### src/rtl/tpm_response_builder.sv
// tpm_response_builder
//   Turns a completed TPM response into the byte stream sent back to the host.
//   It first emits the 10-byte big-endian header (tag, responseSize,
//   responseCode) and then passes the parameter bytes through.
//
//   Optional build macro: TPM_RSP_ERR_TRIM_EN. When it is defined, any response
//   with a non-zero response code is cut down to a header-only error reply.
//
// Ports
//   clock, reset      system clock; synchronous active-high reset
//   response_valid    one-cycle pulse: the response is complete
//   response_code     final TPM_RC to return
//   response_tag      TPM_ST tag to return
//   payload_size      number of parameter bytes that follow the header
//   pl_data/pl_valid  parameter byte source
//   pl_ready          parameter byte consumed this cycle
//   out_data/out_valid/out_last/out_ready   byte stream to the I/O FIFO
//   busy              a response is in progress
//   drop_err          one-cycle pulse: response_valid arrived while busy
module tpm_response_builder #(
  parameter int unsigned MAX_RSP_SIZE = 4096
) (
  input  logic        clock,
  input  logic        reset,
  input  logic        response_valid,
  input  logic [31:0] response_code,
  input  logic [15:0] response_tag,
  input  logic [15:0] payload_size,
  input  logic [7:0]  pl_data,
  input  logic        pl_valid,
  output logic        pl_ready,
  output logic [7:0]  out_data,
  output logic        out_valid,
  output logic        out_last,
  input  logic        out_ready,
  output logic        busy,
  output logic        drop_err
);

  localparam int unsigned HDR_LEN = 10;

  typedef enum logic [1:0] {S_IDLE, S_HDR, S_PAYLOAD, S_DRAIN} state_t;

  state_t      r_state;
  logic [3:0]  r_idx;
  logic [15:0] r_cnt;
  logic [15:0] r_len;
  logic [15:0] r_tag;
  logic [31:0] r_size;
  logic [31:0] r_rc;
  logic        r_drain;
  logic [7:0]  r_out_data;
  logic        r_out_valid;
  logic        r_out_last;
  logic        r_drop_err;

  logic [16:0] w_total;
  logic        w_oversize;
  logic        w_trim;
  logic [31:0] w_rc_n;
  logic [15:0] w_tag_n;
  logic [31:0] w_size_n;
  logic        w_hdr_fire;
  logic        w_pl_fire;
  logic        w_cnt_last;

  // Header byte selected by index, most significant byte of each field first.
  function automatic logic [7:0] hdr_byte(input logic [3:0]  idx,
                                          input logic [15:0] tag,
                                          input logic [31:0] size,
                                          input logic [31:0] rc);
    case (idx)
      4'd0:    hdr_byte = tag[15:8];
      4'd1:    hdr_byte = tag[7:0];
      4'd2:    hdr_byte = size[31:24];
      4'd3:    hdr_byte = size[23:16];
      4'd4:    hdr_byte = size[15:8];
      4'd5:    hdr_byte = size[7:0];
      4'd6:    hdr_byte = rc[31:24];
      4'd7:    hdr_byte = rc[23:16];
      4'd8:    hdr_byte = rc[15:8];
      4'd9:    hdr_byte = rc[7:0];
      default: hdr_byte = 8'h00;
    endcase
  endfunction

  // Header fields to latch, with oversize / error trimming applied.
  always_comb begin
    w_total    = 17'(payload_size) + 17'(HDR_LEN);
    w_oversize = 32'(w_total) > MAX_RSP_SIZE;
`ifdef TPM_RSP_ERR_TRIM_EN
    w_trim     = w_oversize || (response_code != 32'd0);
`else
    w_trim     = w_oversize;
`endif
    w_rc_n     = w_oversize ? 32'h0000_0095 : response_code;
    w_tag_n    = w_trim ? 16'h8001 : response_tag;
    w_size_n   = w_trim ? 32'(HDR_LEN) : 32'(w_total);
  end

  assign w_hdr_fire = r_out_valid && out_ready;
  assign w_cnt_last = (r_cnt == 16'(r_len - 16'd1));
  assign w_pl_fire  = pl_valid && pl_ready;

  // Control FSM plus the registered header output stage.
  always_ff @(posedge clock) begin
    if (reset) begin
      r_state     <= S_IDLE;
      r_idx       <= 4'd0;
      r_cnt       <= 16'd0;
      r_len       <= 16'd0;
      r_tag       <= 16'd0;
      r_size      <= 32'd0;
      r_rc        <= 32'd0;
      r_drain     <= 1'b0;
      r_out_data  <= 8'h00;
      r_out_valid <= 1'b0;
      r_out_last  <= 1'b0;
      r_drop_err  <= 1'b0;
    end else begin
      r_drop_err <= response_valid && (r_state != S_IDLE);
      case (r_state)
        S_IDLE: begin
          if (response_valid) begin
            r_tag       <= w_tag_n;
            r_size      <= w_size_n;
            r_rc        <= w_rc_n;
            r_len       <= payload_size;
            r_drain     <= w_trim;
            r_idx       <= 4'd0;
            r_cnt       <= 16'd0;
            r_out_data  <= w_tag_n[15:8];
            r_out_valid <= 1'b1;
            r_out_last  <= 1'b0;
            r_state     <= S_HDR;
          end
        end
        S_HDR: begin
          if (w_hdr_fire) begin
            if (r_idx == 4'd9) begin
              r_out_valid <= 1'b0;
              r_out_data  <= 8'h00;
              r_out_last  <= 1'b0;
              if (r_len == 16'd0)  r_state <= S_IDLE;
              else if (r_drain)    r_state <= S_DRAIN;
              else                 r_state <= S_PAYLOAD;
            end else begin
              r_idx      <= 4'(r_idx + 4'd1);
              r_out_data <= hdr_byte(4'(r_idx + 4'd1), r_tag, r_size, r_rc);
              // Byte 9 is the final byte only for a header-only response.
              r_out_last <= (r_idx == 4'd8) && (r_size == 32'(HDR_LEN));
            end
          end
        end
        S_PAYLOAD, S_DRAIN: begin
          if (w_pl_fire) begin
            if (w_cnt_last) begin
              r_cnt   <= 16'd0;
              r_state <= S_IDLE;
            end else begin
              r_cnt <= 16'(r_cnt + 16'd1);
            end
          end
        end
        default: r_state <= S_IDLE;
      endcase
    end
  end

  // Payload bytes pass straight through; everything else comes from registers.
  assign out_data  = (r_state == S_PAYLOAD) ? pl_data : r_out_data;
  assign out_valid = (r_state == S_PAYLOAD) ? pl_valid : r_out_valid;
  assign out_last  = (r_state == S_PAYLOAD) ? (pl_valid && w_cnt_last) : r_out_last;
  assign pl_ready  = (r_state == S_PAYLOAD) ? out_ready : (r_state == S_DRAIN);
  assign busy      = (r_state != S_IDLE);
  assign drop_err  = r_drop_err;

endmodule
### config.mk
export PLATFORM = ihp-sg13g2
export DESIGN_NAME = tpm_response_builder
export DESIGN_NICKNAME = d
export VERILOG_FILES = /design/src/rtl/tpm_response_builder.sv
export SDC_FILE = /design/constraint.sdc
export NUM_CORES = 1
export LEC_CHECK = 0
export BUFFER_PORTS_ARGS = -buffer_cell sg13g2_buf_2
export CAP_MARGIN = 25
export CORE_ASPECT_RATIO = 0.7
export CORE_MARGIN = 20
export CORE_UTILIZATION = 55
export CTS_BUF_LIST = sg13g2_buf_16
export DETAILED_ROUTE_END_ITERATION = 10
export PLACE_DENSITY = 0.77
export RECOVER_POWER = 50
export SLEW_MARGIN = 20
export SYNTH_ARGS = -nofsm -noshare
export SYNTH_HDL_FRONTEND = slang
export SYNTH_SLANG_ARGS = --single-unit
### constraint.sdc
create_clock -name clock -period 1.6 [get_ports clock]
set_input_delay 0 -clock clock [delete_from_list [all_inputs] [get_ports clock]]
set_output_delay 0 -clock clock [all_outputs]
set_load 0.03 [all_outputs]
# After elaboration in Yosys (flattened, before gate mapping)
# Cells that the tools add are included.
[word_totals]
ramBits = 0
latchBits = 0
memories = 0
register_bits = 130
mem_bits_ro = 0
out_inout_bits = 13
[op_classes]
muxes = 36
multipliers = 0
reduce_logical = 18
n_eq_ne = 22
div = 0
bitwise = 0
n_addsub = 4
order_cmp = 1
shifts = 0
[ops]
columns = ["cell", "count"]
rows = [
  ["one-hot mux 8 bit (10 select lines)", 1],
  ["two-way mux 16 bit", 4],
  ["equality test 32 x 4 -> 1 bit (second input constant)", 1],
  ["two-way mux 32 bit", 1],
  ["two-way mux 8 bit", 4],
  ["one-hot mux 16 bit (2 select lines)", 1],
  ["adder 16 x 4 -> 17 bit (second input constant)", 1],
  ["> comparator 17 x 13 -> 1 bit (second input constant)", 1],
  ["two-way mux 17 bit", 1],
  ["adder 16 x 1 -> 16 bit (second input constant)", 1],
  ["equality test 16 bit", 1],
  ["equality test 4 x 3 -> 1 bit (second input constant)", 4],
  ["equality test 4 bit (second input constant)", 4],
  ["zero test 16 bit", 1],
  ["one-hot mux 8 bit (2 select lines)", 1],
  ["subtractor 16 x 1 -> 16 bit (second input constant)", 1],
  ["two-way mux 2 bit", 6],
  ["two-way mux 4 bit", 3],
  ["inequality test 2 bit (second input constant)", 6],
  ["two-way mux 1 bit", 10],
  ["equality test 4 x 2 -> 1 bit (second input constant)", 2],
  ["one-hot mux 4 bit (2 select lines)", 1],
  ["AND reduction 4 bit", 2],
  ["one-hot mux 2 bit (3 select lines)", 1],
  ["13 further kinds", 22],
]

# Logic depth before layout (Yosys ltp)
[depth]
ltp_word = 6
depth_mapped = 10
depth_no_buf = 6

# Worst setup path before layout
# No wires, ideal clock.
[synth_timing]
path_type = "reg2reg"
startpoint = "register r_len[3]"
endpoint = "register r_state[0]"
t_arrival_ps = 1403
t_required_ps = 1479
path_stages_with_launch = 10
path_slack_ps = 76
setup_time_ps = 121
path_cell_list = "dfrbpq_1 -> buf_16 -> nor4_2 -> nand3_1 -> or3_2 -> a221oi_1 -> buf_4 -> buf_8 -> a21oi_2 -> or3_1"
[synth_via]
elab_chain_len = 5
elab_cells_between_ends = 9
cone_classes = "1 x add/sub; 2 x eq/ne; 4 x mux; 2 x reduce/logical"
[synth_lines]
columns = ["element", "line_no", "source"]
rows = [
  ["start, declared", "47", "logic [15:0] r_len;"],
  ["start signal, assigned", "128", "r_len <= payload_size;"],
  ["parallel branches: the longest is 5 deep, another holds subtractor 16 x 1 -> 16 bit", "n/a", ""],
  ["end signal, assigned", "144", "if (r_len == 16'd0) r_state <= S_IDLE;"],
  ["end signal, assigned", "145", "else if (r_drain) r_state <= S_DRAIN;"],
  ["end signal, assigned", "146", "else r_state <= S_PAYLOAD;"],
  ["end, declared", "44", "state_t r_state;"],
]
# Several ways; the timed one is not identified. The select of a mux whose other input is x is not followed.
# A chain may end at the register's enable or synchronous reset.

# Final worst setup path
[layout_timing]
startpoint = "register r_len[3]"
endpoint = "register r_cnt[14]"
[layout_via]
elab_chain_len = 5
[layout_lines]
columns = ["element", "line_no", "source"]
rows = [
  ["subtractor 16 x 1 -> 16 bit", "102", "assign w_cnt_last = (r_cnt == 16'(r_len - 16'd1));"],
  ["equality test 16 bit", "102", ""],
  ["two-way mux 16 bit", "157", "if (w_cnt_last) begin"],
  ["two-way mux 16 bit", "156", "if (w_pl_fire) begin"],
  ["one-hot mux 16 bit (2 select lines)", "122", "case (r_state)"],
  ["end signal, assigned", "161", "r_cnt <= 16'(r_cnt + 16'd1);"],
  ["end, declared", "46", "logic [15:0] r_cnt;"],
]
# No other way between the ends. The select of a mux whose other input is x is not followed.

==> impl_metrics.tcl <==
set metrics [dict create \
    synth_area_um2 12800 \
    period_needed_ps 1630 \
    switching_power_mw 1.28 \
    synthCells 848 \
    n_tap_cell 0 \
    slew_viol_final 0 \
    cp_max_fo 5 \
    finalCritPeriodShare 1.02 \
    worst_pin_slew_ps 356 \
    holdPathStages 3 \
    fmax_ghz 0.614 \
    critPathRequiredTime_ps 1700 \
    post-route-util 0.719 \
    wl_per_cell_um 26.7 \
    setup_violations 4 \
    first_iter_violations 449 \
    timing.final.ws_setup_ps -27.4 \
    netlist.area_leader.share 0.423 \
    clk_path_buf_depth 2 \
    grt_start_max_net_pins 17 \
    grt_usage 0.109 \
    drv_cap 0 \
    area_growth_pct 27.4 \
    die_w_um 223 \
    path_clk_slew_ps 30 \
    most-common-layout-cells "116 x buf_1, 111 x tiehi, 104 x dfrbpq_1" \
    die-area_um2 37400 \
    ioPinCount 90 \
    hpwlAfterDp_um 23300 \
    p_leak_nw 507 \
    fin_nets 1242 \
    ir_drop_mv 5.62 \
    sw_frac_of_total 0.183 \
    cts_buffers 17 \
    critPathLaunch "r_len[3]$_SDFFE_PP0P_" \
    vias 7073 \
    antenna_found_initial 0 \
    grt_pass1_wl_um 47300 \
    slew_headroom 0.858 \
    ys_seq_area_frac 0.423 \
    hp-class "input pin to flop" \
    pwr-share-seq 0.555 \
    power_mw 7.01 \
    status "complete, but fails checks" \
    fin_skew_ps 5.52 \
    rsz0062_at_grt "yes" \
    fill_cells 1044 \
    cts-root-buf "buf_16" \
    gp_congestion 0.545 \
    arrival_ps 1720 \
    clk_latency_ps 220 \
    via_per_inst 6.08 \
    ys_ff_latch 111 \
    rr_endpoint "r_cnt[14]$_SDFFE_PP0P_" \
    final_common_cell "buf_1" \
    holdPathEnd "r_len[6]$_SDFFE_PP0P_" \
    synthDistinctLibCells 37 \
    overflow 0 \
    crit_type "flop to flop" \
    drc_errors 0 \
    worstHoldStart "payload_size[6]" \
    rr_startpoint "r_len[3]$_SDFFE_PP0P_" \
    worstSetupStartpointType "flop" \
    finalHoldViolCount 0 \
    yosys-top-cells-area "dfrbpq_1 42%, a22oi_1 5.7%, nor2_1 5.0%" \
    wl_um 31100 \
    power.share.clock 0.334 \
    drive_above_1_share 0.125 \
    fp-row-count 33 \
    cts_tree "done" \
    p_per_area_nw_per_um2 429 \
    combinationalPowerShare 0.111 \
    drv_fanout 1 \
    violations "fanout limit, setup timing" \
    whs_ps 18.8 \
    htreeDepth 4 \
    synth_flop_cell "dfrbpq_1" \
    internal-power_mw 5.73 \
    ff2ff_path_depth 10 \
    cp-end-kind "flop" \
    start_util 0.565 \
    antenna_left 0 \
    diodes 0 \
    r2r_slack_ps -30 \
    grt_pass1_vias 7186 \
    die_h_um 168 \
    firstDrtPassIters 4 \
    cts_sinks 111 \
    io_buffers 89 \
    setup-tns-final_ps -49.3 \
    yosysTopAreaCell "dfrbpq_1" \
    yosysWarnings 1 \
    core_um2 22800 \
    synth.avg_cell_area_um2 15.1 \
]
## cell type report
| class | count | area [µm²] | area share |
|---|---|---|---|
| clock buffer | 17 | 771 | 0.0471 |
| clock inverter | 1 | 5.44 | 0.000333 |
| inverter | 19 | 103 | 0.00632 |
| multi-input combinational | 628 | 6440 | 0.394 |
| sequential | 111 | 5450 | 0.333 |
| tie | 111 | 806 | 0.0492 |
| timing repair buffer | 277 | 2790 | 0.170 |
## stage by stage
| stage | area [µm²] | setup slack, ps | instances |
|---|---|---|---|
| floorplan | 13600 | 75.8 | 958 |
| global placement | 14400 | 81.5 | 1069 |
| detailed placement | 14400 | 2.95 | 1069 |
| CTS | 16200 | -7.90 | 1156 |
| global route | 16400 | -119 | 1164 |
| finish | 16400 | -27.4 | 1164 |
## what timing repair did
| action | CTS | global route |
|---|---|---|
| endpoints found under the setup margin | 13 | 39 |
| pin swaps | 10 | 14 |
| resized for setup | 10 | 20 |
| setup buffers | 10 | 8 |
| hold buffers | 59 | 0 |
| hold endpoints to repair | 60 | 0 |
## routing by layer
| metal | vias to the layer above | global-route usage | routed length [µm] |
|---|---|---|---|
| Metal1 | 3596 | - | - |
| Metal2 | 3239 | 0.235 | 14200 |
| Metal3 | 233 | 0.201 | 15700 |
| Metal4 | 5 | 0.000819 | 1090 |
| Metal5 | - | 0.000943 | 88 |
## critical path, stage by stage (launching register included)
cell	delay, ps
dfrbpq_2	190
nor4_2	200
buf_2	140
buf_1	80
a221oi_1	110
nor4_2	180
a221oi_1	100
buf_1	120
buf_2	110
a221oi_1	170
nand3b_1	100
## synth_stat cells, types with 2 or more instances
library cell and count:
nand2_1 86, a22oi_1 68, xnor2_1 19, a221oi_1 22, nand3_1 29, xor2_1 16
o21ai_1 39, nor4_1 20, or2_1 9, and4_1 2, nor4_2 2, nor2_1 89
or3_2 3, buf_1 71, nand3b_1 19, and3_1 7, buf_8 14, nor3_1 16
nand2b_1 26, nor2b_1 24, a21oi_1 56, a21o_1 8, or3_1 6, nand4_1 15
inv_1 19, or4_1 5, mux2_1 27, and2_1 12, dfrbpq_1 111
## power by group through the flow
stage / Sequential, mW / Clock, mW / Combinational (mW)
6_report: 3.89 / 2.34 / 0.779
5_1_grt: 3.89 / 2.45 / 0.841
4_1_cts: 3.89 / 2.37 / 0.726
3_5_place_dp: 3.92 / 0 / 0.609
3_3_place_gp: 3.92 / 0 / 0.599
2_1_floorplan: 3.90 / 0 / 0.437
## flip-flops by register name, indices dropped and copies added (netlist names)
| name | count |
|---|---|
| r_rc | 32 |
| r_cnt | 16 |
| r_len | 16 |
| r_tag | 16 |
| r_size | 13 |
| r_out_data | 8 |
| r_idx | 4 |
| r_state | 2 |
| drop_err | 1 |
| r_drain | 1 |
| r_out_last | 1 |
| r_out_valid | 1 |
## worst max-delay path by stage
stage                         endpoint  slack, ps  cells past startpoint
2_1_floorplan  r_state[0]$_SDFFE_PP0P_         80                      9
3_5_place_dp   r_state[0]$_SDFFE_PP0P_          3                      8
4_1_cts                       out_last         -8                      9
3_3_place_gp   r_state[0]$_SDFFE_PP0P_         80                      8
5_1_grt         r_cnt[14]$_SDFFE_PP0P_       -120                     10
6_report        r_cnt[14]$_SDFFE_PP0P_        -30                     10
## cell families (layout without fill, tap and decap cells)
| group | Yosys count | after routing | share of synthesized area |
|---|---|---|---|
| AND/OR/NAND/NOR | 372 | 372 | 0.259 |
| AO/OA/AOI/OAI | 194 | 194 | 0.158 |
| flip-flops | 111 | 111 | 0.423 |
| buffers and inverters | 108 | 314 | 0.0804 |
| XOR/XNOR | 35 | 35 | 0.0396 |
| multiplexers | 27 | 27 | 0.0381 |
| other | 1 | 111 | 0.000565 |
Power figures use the tool's default switching activity.
